--- src/rtl/swi_conditioner.sv ---
// Synchronise, debounce and edge-detect the SWI switch bank on clk_2.
// Define SWI_AUTOREPEAT_EN to add per-bit auto-repeat rise pulses.
module swi_conditioner #(
    parameter int NBITS         = 8,
    parameter int DEB_CYCLES    = 4,
    parameter int REPEAT_CYCLES = 16
) (
    input  logic             clk_2,
    input  logic             reset_n,
    input  logic [NBITS-1:0] SWI,
    output logic [NBITS-1:0] swi_db,
    output logic [NBITS-1:0] swi_rise,
    output logic [NBITS-1:0] swi_fall,
    output logic             any_rise,
    output logic [7:0]       press_cnt
);

    localparam int CW = (DEB_CYCLES < 2) ? 1 : $clog2(DEB_CYCLES);
    localparam logic [CW-1:0] CMAX = CW'(DEB_CYCLES - 1);

    logic [NBITS-1:0] r_sync1;
    logic [NBITS-1:0] r_sync2;
    logic [NBITS-1:0] r_db;
    logic [NBITS-1:0] r_rise;
    logic [NBITS-1:0] r_fall;
    logic             r_any;
    logic [7:0]       r_press;
    logic [CW-1:0]    r_cnt [NBITS];

    logic [NBITS-1:0] w_chg;
    logic [NBITS-1:0] w_rep;
    logic [NBITS-1:0] w_rise;
    logic [NBITS-1:0] w_fall;

    // A bit flips only after DEB_CYCLES consecutive mismatching samples.
    always_comb begin
        w_chg = '0;
        for (int i = 0; i < NBITS; i++) begin
            w_chg[i] = (r_sync2[i] != r_db[i]) && (r_cnt[i] == CMAX);
        end
    end

    assign w_rise = (w_chg & r_sync2) | w_rep;
    assign w_fall = w_chg & ~r_sync2;

`ifdef SWI_AUTOREPEAT_EN
    localparam int RW = (REPEAT_CYCLES < 2) ? 1 : $clog2(REPEAT_CYCLES);
    localparam logic [RW-1:0] RMAX = RW'(REPEAT_CYCLES - 1);

    logic [RW-1:0] r_rcnt [NBITS];

    // A bit that is falling this cycle must not also repeat.
    always_comb begin
        w_rep = '0;
        for (int i = 0; i < NBITS; i++) begin
            w_rep[i] = r_db[i] && !w_chg[i] && (r_rcnt[i] == RMAX);
        end
    end

    always_ff @(posedge clk_2 or negedge reset_n) begin
        if (!reset_n) begin
            for (int i = 0; i < NBITS; i++) begin
                r_rcnt[i] <= '0;
            end
        end else begin
            for (int i = 0; i < NBITS; i++) begin
                if (!r_db[i] || w_rise[i]) begin
                    r_rcnt[i] <= '0;
                end else begin
                    r_rcnt[i] <= r_rcnt[i] + 1'b1;
                end
            end
        end
    end
`else
    assign w_rep = '0;
`endif

    always_ff @(posedge clk_2 or negedge reset_n) begin
        if (!reset_n) begin
            r_sync1 <= '0;
            r_sync2 <= '0;
        end else begin
            r_sync1 <= SWI;
            r_sync2 <= r_sync1;
        end
    end

    always_ff @(posedge clk_2 or negedge reset_n) begin
        if (!reset_n) begin
            for (int i = 0; i < NBITS; i++) begin
                r_cnt[i] <= '0;
            end
        end else begin
            for (int i = 0; i < NBITS; i++) begin
                if (r_sync2[i] == r_db[i] || w_chg[i]) begin
                    r_cnt[i] <= '0;
                end else begin
                    r_cnt[i] <= r_cnt[i] + 1'b1;
                end
            end
        end
    end

    always_ff @(posedge clk_2 or negedge reset_n) begin
        if (!reset_n) begin
            r_db   <= '0;
            r_rise <= '0;
            r_fall <= '0;
            r_any  <= 1'b0;
        end else begin
            r_db   <= (r_db & ~w_chg) | (r_sync2 & w_chg);
            r_rise <= w_rise;
            r_fall <= w_fall;
            r_any  <= |w_rise;
        end
    end

    // Counts registered bit-0 rise pulses, hence one cycle behind them.
    always_ff @(posedge clk_2 or negedge reset_n) begin
        if (!reset_n) begin
            r_press <= '0;
        end else begin
            r_press <= r_press + {7'd0, r_rise[0]};
        end
    end

    assign swi_db    = r_db;
    assign swi_rise  = r_rise;
    assign swi_fall  = r_fall;
    assign any_rise  = r_any;
    assign press_cnt = r_press;

endmodule

--- config.mk ---
export PLATFORM = asap7
export DESIGN_NAME = swi_conditioner
export DESIGN_NICKNAME = d
export VERILOG_FILES = /design/src/rtl/swi_conditioner.sv
export SDC_FILE = /design/constraint.sdc
export NUM_CORES = 1
export LEC_CHECK = 0
export BUFFER_PORTS_ARGS = -buffer_cell BUFx2_ASAP7_75t_R
export CORE_UTILIZATION = 35
export CORNER = TC
export CTS_CLUSTER_DIAMETER = 40
export DETAILED_ROUTE_END_ITERATION = 16
export HOLD_SLACK_MARGIN = 15.0
export PLACE_DENSITY_LB_ADDON = 0.15
export SYNTH_ARGS = -nofsm -noshare
export SYNTH_HDL_FRONTEND = slang
export SYNTH_SLANG_ARGS = --single-unit
--- constraint.sdc ---
# times in ps, capacitances in fF
create_clock -name clk_2 -period 480 [get_ports clk_2]
set_input_delay 96 -clock clk_2 [delete_from_list [all_inputs] [get_ports clk_2]]
set_output_delay 96 -clock clk_2 [all_outputs]
set_load 1 [all_outputs]
==> results of run 1 <==
[per-stage QoR]
step | util (%) | cell area, um^2 | worst slack (ps)
floorplan | - | 39.7 | 266
global placement | 44.2 | 45.0 | 263
detailed placement | 44.2 | 45.0 | 261
CTS | 45.3 | 46.2 | 196
global route | 45.3 | 46.2 | 188
finish | 45.3 | 46.2 | 201
[cell usage in the layout (no fill, tap or decap), types with 3 or more instances in the layout]
| cell type | n |
|---|---|
| DFFASRHQNx1 | 65 |
| TIEHIx1 | 65 |
| BUFx2 | 55 |
| INVx1 | 49 |
| AND2x2 | 18 |
| XOR2x2 | 17 |
| AND3x1 | 16 |
| NOR2x1 | 8 |
| NAND2x1 | 8 |
| OA21x2 | 8 |
| XNOR2x2 | 3 |
| AO33x2 | 3 |
[synth_stat cells]
master	n	share of area (%)
XOR2x2	17	7.4
INVx1	49	5.8
DFFASRHQNx1	65	67
AO33x2	3	1.2
OR5x1	2	0.63
XNOR2x2	3	1.3
AO21x1	1	0.24
AND2x2	18	4.3
OAI21x1	1	0.32
NOR2x1	8	1.9
OR4x2	2	0.63
TIEHIx1	1	0.12
OR3x1	2	0.47
NAND2x1	8	1.9
XNOR2x1	2	0.95
AND3x1	16	3.8
OA21x2	8	2.2
[worst min-delay path by stage]
stage,from,end,slack [ps],cells past startpoint
after floorplan,r_sync1[0],r_sync2[0],47,1
after global placement,r_sync1[5],r_sync2[5],47,1
after detailed placement,r_sync1[3],r_sync2[3],47,1
after CTS,SWI[5],r_sync1[5],30,1
after global routing,SWI[7],r_sync1[7],24,1
final,SWI[5],r_sync1[5],32,1
[flip-flops by register name, summed over array words and instances, names as in the netlist]
signal     cells
swi_db         8
r_sync2        8
r_cnt         16
press_cnt      8
swi_rise       8
r_sync1        8
swi_fall       8
any_rise       1
[logic make-up after synthesis]
group                  Yosys count  synth area share [%]
AND/OR/NAND/NOR                 56                  13.6
XOR/XNOR                        22                  9.65
other                            1                 0.119
flip-flops                      65                  66.9
buffers and inverters           49                  5.81
AO/OA/AOI/OAI                   13                  3.96
[report_power, final]
part | switching (mW) | internal, mW
combinational | 0.0527 | 0.0861
clock | 0.0499 | 0.0355
sequential | 0.0314 | 0.173
[worst max-delay path, cell delays in order (launching register included)]
cell,delay (ps)
DFFASRHQNx1,78
INVx1,23
BUFx2,23
[layer usage]
metal / global-route usage [%] / wire (um) / share of wire, %
M5: 2.27 / 26 / 5.2
M4: 1.87 / 37 / 7.4
M7: 0 / 0 / 0
M6: 0 / 0 / 0
M3: 8.64 / 240 / 48
M2: 9.22 / 198 / 40
[area by class of cell]
cell class / instances / area, um^2
Multi-Input combinational cell: 91 / 10.0
Tap cell: 74 / 2.16
Timing Repair Buffer: 43 / 3.21
Fill cell: 552 / 55.8
Clock buffer: 14 / 1.15
Tie cell: 65 / 2.84
Inverter: 49 / 2.14
Sequential cell: 65 / 24.6
==> results.cfg, run 1 <==
[run_status]
status = finished, final reports clean

[sta]
hold_viol = 0
setup_viol = 0
period_share_pct = 58.2
drv_slew = 0
worst_pin_slew_ps = 106
clock_skew_ps = 4.87
tns_ps = 0
fmaxAchievable_mhz = 3580
timing.hold.ws_ps = 32.0
final.min_clock_period_ps = 279
slew_headroom_pct = 66.8
rsz0062_at_grt = false

[worst_setup_path]
r2r_end = press_cnt[7]
arrival_ps = 183
critPathLaunchType = flip-flop
cp-endpoint = press_cnt[3]
critPathCaptureType = output port
critPathRequiredTime_ps = 384
rrSetupSlack_ps = 258
r2r-start = press_cnt[0]
cp-startpoint = press_cnt[3]
worstSetupPathType = flip-flop to output port
crit_fanout = 5
r2r_cells = 3

[clock_network]
clock-sinks = 65
clk_pin_slew_ps = 30
insertion_delay_ps = 60
cts_resized = 0
cts_buffers = 9
post-cts-setup-buffers = 0
root_buffer = BUFx2
postCtsHoldBufs = 0
clk_path_buf_depth = 2
cts_max_level = 3
cts_tree = built

[power]
total_power_mw = 0.429
max-vdd-ir-drop_mv = 2.35
p_leak_nw = 27.6
powerDensity_nw_per_um2 = 9280

[logic_synthesis]
seq_area_frac_synth_pct = 66.9
syn_area_per_cell_um2 = 0.179
synth-warning-count = 1
synth_area_um2 = 36.9
synth_cells = 206
synth-seq-cells = 65
ys_types = 17

[cells_and_area]
drive_above_1_share_pct = 33.0
final_cell_count_no_fill = 401
final_nets = 334
antenna_cells = 0
syn_to_final_growth_pct = 25.3

[placed_design]
dpl.hpwl_um = 371
dp_cells = 387
routabilityCongestion = 0.492
portBuffers = 42

[drt]
first_iter_violations = 39
dr.pass1.iters = 3
vias_per_cell = 5.04
ant_nets = 0
drt-total-wl_um = 501
drc = 0
wl_per_cell_um = 1.25
vias = 2022

[global_routing]
grt_max_degree = 44
grt_pass1_wl_um = 855
track_usage_pct = 4.45
globalRouteOverflowTotal = 0
grt_pass1_vias = 1950

[floorplanning]
start_util_pct = 36.2
num_rows = 37
ios = 43
dieWidth_um = 12.3
fp.dieArea_um2 = 150
chipHeight_um = 12.3
core_um2 = 102

[job]
maxCapViolCount = 0

[min_path]
hold_path_class = primary input to flip-flop
(Power assumes the default switching activity.)
==> run 2: changes to the inputs <==
==> constraint.sdc (replaced) <==
# times in ps, capacitances in fF
create_clock -name clk_2 -period 240 [get_ports clk_2]
set_input_delay 48 -clock clk_2 [delete_from_list [all_inputs] [get_ports clk_2]]
set_output_delay 48 -clock clk_2 [all_outputs]
set_load 1 [all_outputs]
==> run 2 against run 1 <==
  * Critical path depth rose by 1
  * Clock power rose by 110%
  * Worst hold slack got worse by 13 ps
  * Wire length rose by 7.4%
  * Final area rose by 6.0%
  * Register-to-register slack got worse by 240 ps
  * Utilization rose by 2.7 points
  * Count of clock-buffer cells in the layout fell by 1
  * Non-clock buffer count rose by 35
==> results.cfg, run 2 (same netlist as run 1, synthesis figures left out) <==
[worst_setup_path]
r2r_end = press_cnt[7]
critPathCaptureType = output port
arrival_ps = 180
rrSetupSlack_ps = 19
critPathLaunchType = flip-flop
crit_fanout = 3
r2r_cells = 3
r2r-start = swi_rise[0]
worstSetupPathType = flip-flop to output port
critPathRequiredTime_ps = 192

[cells_and_area]
antenna_cells = 0
final_common_cell = BUFx2
regArea_um2 = 24.6
multi_input_area_um2 = 10.0
final_cell_mix = BUFx2, DFFASRHQNx1, TIEHIx1
drive_above_1_share_pct = 39.6
fillers = 559
syn_to_final_growth_pct = 32.8
final_nets = 369
regMostFlops = r_cnt
largest_register_ffs = 16

[global_routing]
globalRouteOverflowTotal = 0
grt_max_degree = 30
grt_pass1_vias = 2128
track_usage_pct = 4.73
grt_pass1_wl_um = 896

[drt]
drt-total-wl_um = 538
ant_nets = 0
dr.pass1.iters = 2
vias = 2172
drc = 0
wl_per_cell_um = 1.24
vias_per_cell = 4.99
first_iter_violations = 35

[run_status]
status = finished, final reports clean

[power]
comb_power_share_pct = 35.2
pwr-share-seq_pct = 45.0
swShare_pct = 30.8
powerDensity_nw_per_um2 = 18300
power.switching_mw = 0.276
power.internal_mw = 0.621
p_leak_nw = 30.6
clkPwrFrac_pct = 19.8
max-vdd-ir-drop_mv = 5.16

[clock_network]
cts_buffers = 9
cts_tree = built
root_buffer = BUFx2
clk_path_buf_depth = 2
clock-sinks = 65
clk_pin_slew_ps = 29
cts_max_level = 3
insertion_delay_ps = 60

[sta]
drv_slew = 0
timing.hold.ws_ps = 19.2
fmaxAchievable_mhz = 4380
final.min_clock_period_ps = 228
hold_viol = 0
clock_skew_ps = 4.63
worst_pin_slew_ps = 95.1
slew_headroom_pct = 70.3
period_share_pct = 95.2
tns_ps = 0
setup_viol = 0

[floorplanning]
num_rows = 37
ios = 43
fp.dieArea_um2 = 150
chipHeight_um = 12.3
dieWidth_um = 12.3
core_um2 = 102
start_util_pct = 36.2

[job]
maxCapViolCount = 0

[placed_design]
portBuffers = 42
dpl.hpwl_um = 386
routabilityCongestion = 0.484

[min_path]
hold_path_class = primary input to async pin
## run 2: through the flow
step                total power, mW  std cells  utilization [%]  setup slack (ps)  instance area, um^2
finish                        0.897        435             48.0              11.6                 49.0
global route                  0.934        435             48.0            -0.637                 49.0
CTS                           0.884        428             47.4             0.777                 48.3
detailed placement            0.702        390             44.5              24.9                 45.3
global placement              0.700        390             44.5              30.0                 45.3
floorplan                     0.632        270                -              26.0                 39.7
## run 2: worst max-delay path by stage
stage	start	end	slack, ps	depth (start not counted)
global route	swi_db[3]	swi_db[3]	-0.6	2
CTS	press_cnt[3]	press_cnt[3]	0.8	2
floorplan	press_cnt[0]	press_cnt[7]	26	3
finish	press_cnt[0]	press_cnt[0]	12	3
detailed placement	press_cnt[1]	press_cnt[7]	25	3
global placement	press_cnt[1]	press_cnt[7]	30	3
## run 2: power by group through the flow
stage                     clock network [mW]  registers [mW]  logic (mW)
after CTS                              0.182           0.408       0.294
after global placement                     0           0.415       0.284
final                                  0.177           0.404       0.316
after global routing                   0.192           0.409       0.333
after floorplan                            0           0.411       0.221
after detailed placement                   0           0.416       0.286
## run 2: routing by layer
| layer | wire [um] | vias to the layer above | track usage [%] |
|---|---|---|---|
| M1 | - | 857 | - |
| M2 | 202 | 1198 | 9.36 |
| M3 | 256 | 82 | 8.97 |
| M4 | 47 | 35 | 2.27 |
| M5 | 31 | 0 | 2.90 |
| M6 | 0 | 0 | 0 |
| M7 | 0 | - | 0 |
## run 2: area by class of cell
type | count | share of cell area (%)
clock buffers | 13 | 2.41
inverters | 49 | 4.41
repair buffers | 78 | 12.2
tie cells | 65 | 5.81
multi-input cells | 91 | 20.5
well taps | 74 | 4.41
flip-flops and latches | 65 | 50.3
## run 2: worst max-delay path: stages, from the launching register on
cell and delay (ps):
DFFASRHQNx1 65, BUFx3 25, INVx1 11, BUFx2 20
## run 2: what timing repair did
action,4_1_cts,5_1_grt
setup endpoints to repair,0,9
hold endpoints to repair,29,1
setup buffers,0,7
hold buffers,25,1
resized for setup,0,1
==> run 3: changes to the inputs <==
--- a/config.mk
+++ b/config.mk
@@ -6,7 +6,7 @@
 export NUM_CORES = 1
 export LEC_CHECK = 0
 export BUFFER_PORTS_ARGS = -buffer_cell BUFx2_ASAP7_75t_R
-export CORE_UTILIZATION = 35
+export CORE_UTILIZATION = 50
 export CORNER = TC
 export CTS_CLUSTER_DIAMETER = 40
 export DETAILED_ROUTE_END_ITERATION = 16
==> run 3 against run 2 <==
  * First-iteration DRC count up 23%
  * Die area down 25%
  * Clock skew up 1.2 ps
  * Final area down 0.33%
  * Clock power up 16%
  * Wire length down 3.3%
  * Worst hold slack better by 3.7 ps
  * Sequential power about the same
  * Via count up 1.2%
  * Register-to-register slack worse by 3 ps
  * Critical path type unchanged
==> results.cfg, run 3 (same netlist as run 1, synthesis figures left out) <==
[floorplanning]
core_um2 = 71.4
dieWidth_um = 10.6
start_util_pct = 51.6
chipHeight_um = 10.6
fp.dieArea_um2 = 112
num_rows = 31
ios = 43

[drt]
drt-total-wl_um = 520
drc = 0
wl_per_cell_um = 1.23
ant_nets = 0
vias_per_cell = 5.18
vias = 2198
dr.pass1.iters = 3
first_iter_violations = 43

[sta]
clock_skew_ps = 5.87
fmaxAchievable_mhz = 4340
hold_viol = 0
period_share_pct = 95.9
final.min_clock_period_ps = 230
setup_viol = 0
timing.hold.ws_ps = 22.8
drv_slew = 0
slew_headroom_pct = 66.3
worst_pin_slew_ps = 108

[cells_and_area]
final_cell_mix = BUFx2, DFFASRHQNx1, TIEHIx1
final_area_um2 = 48.8
antenna_cells = 0
drive_above_1_share_pct = 39.8
syn_to_final_growth_pct = 32.4
final_nets = 368
regMostFlops = r_cnt
largest_register_ffs = 16
final_common_cell = BUFx2

[clock_network]
cts_max_level = 3
clk_pin_slew_ps = 31
clk_path_buf_depth = 2
insertion_delay_ps = 61
cts_buffers = 9
cts_tree = built
clock-sinks = 65
root_buffer = BUFx2

[worst_setup_path]
r2r-start = press_cnt[0]
worstSetupPathType = flip-flop to output port
r2r_end = press_cnt[7]
critPathRequiredTime_ps = 192
arrival_ps = 182
critPathLaunchType = flip-flop
rrSetupSlack_ps = 17
crit_fanout = 4
critPathCaptureType = output port
r2r_cells = 3

[job]
maxCapViolCount = 0

[power]
max-vdd-ir-drop_mv = 4.70
total_power_mw = 0.927
powerDensity_nw_per_um2 = 19000
p_leak_nw = 31.1

[global_routing]
track_usage_pct = 6.35
grt_pass1_wl_um = 900
globalRouteOverflowTotal = 0
grt_max_degree = 66
grt_pass1_vias = 2127

[placed_design]
dpl_cell_area_um2 = 44.8
routabilityCongestion = 0.546
portBuffers = 42
dpl.hpwl_um = 371

[min_path]
hold_path_class = primary input to async pin

[run_status]
status = finished, final reports clean
## run 3: cell types whose count changed in the layout (fill, tap and decap cells not counted)
| cell | previous run | this run |
|---|---|---|
| INVx3 | 0 | 1 |
| BUFx3 | 9 | 10 |
| BUFx2 | 79 | 77 |
| BUFx8 | 1 | 0 |
| BUFx10 | 2 | 3 |
| BUFx6f | 0 | 1 |
## run 3: power by group
group	switching [mW]	internal, mW
clock network	0.105	0.0992
logic	0.119	0.199
registers	0.0597	0.346
total	0.284	0.643
## run 3: critical path, stage by stage, from the launching register on
cell         delay [ps]
DFFASRHQNx1          75
INVx1                23
BUFx2                23
## run 3: cell type report
| cell class | instances | area, um^2 |
|---|---|---|
| repair buffers | 77 | 5.83 |
| clock inverters | 1 | 0.0729 |
| tie cells | 65 | 2.84 |
| clock buffers | 14 | 1.41 |
| well taps | 62 | 1.81 |
| multi-input cells | 91 | 10.0 |
| flip-flops and latches | 65 | 24.6 |
| fillers | 377 | 22.6 |
| inverters | 49 | 2.16 |
## run 3: repair_timing
item	CTS	global route
gates resized for setup	0	2
hold buffers	20	5
setup endpoints to repair	0	8
endpoints found under the hold margin	73	5
setup buffers	0	8
## run 3: worst max-delay path by stage
stage,start,end,slack (ps),cells after the start
after floorplan,press_cnt[0],press_cnt[7],26,3
after detailed placement,press_cnt[1],press_cnt[7],28,3
final,swi_db[3],swi_db[3],10,2
after global routing,swi_db[3],swi_db[3],-0.1,2
after global placement,press_cnt[1],press_cnt[7],30,3
after CTS,press_cnt[3],press_cnt[3],2,2
## run 3: stage by stage
stage | utilization [%] | instances | setup slack (ps) | TNS (ps)
final | 68.3 | 424 | 9.83 | 0
after global routing | 68.3 | 424 | -0.111 | -0.111
after CTS | 66.9 | 412 | 2.32 | 0
after detailed placement | 62.8 | 377 | 28.1 | 0
after global placement | 62.8 | 377 | 30.2 | 0
after floorplan | - | 270 | 26.0 | 0
## run 3: metal layers
metal	routed length (um)	up-vias	GRT usage (%)
M2	188	1208	12.4
M1	-	856	-
M5	23	0	2.87
M7	0	-	0
M3	264	102	12.7
M6	0	0	0
M4	44	32	3.30
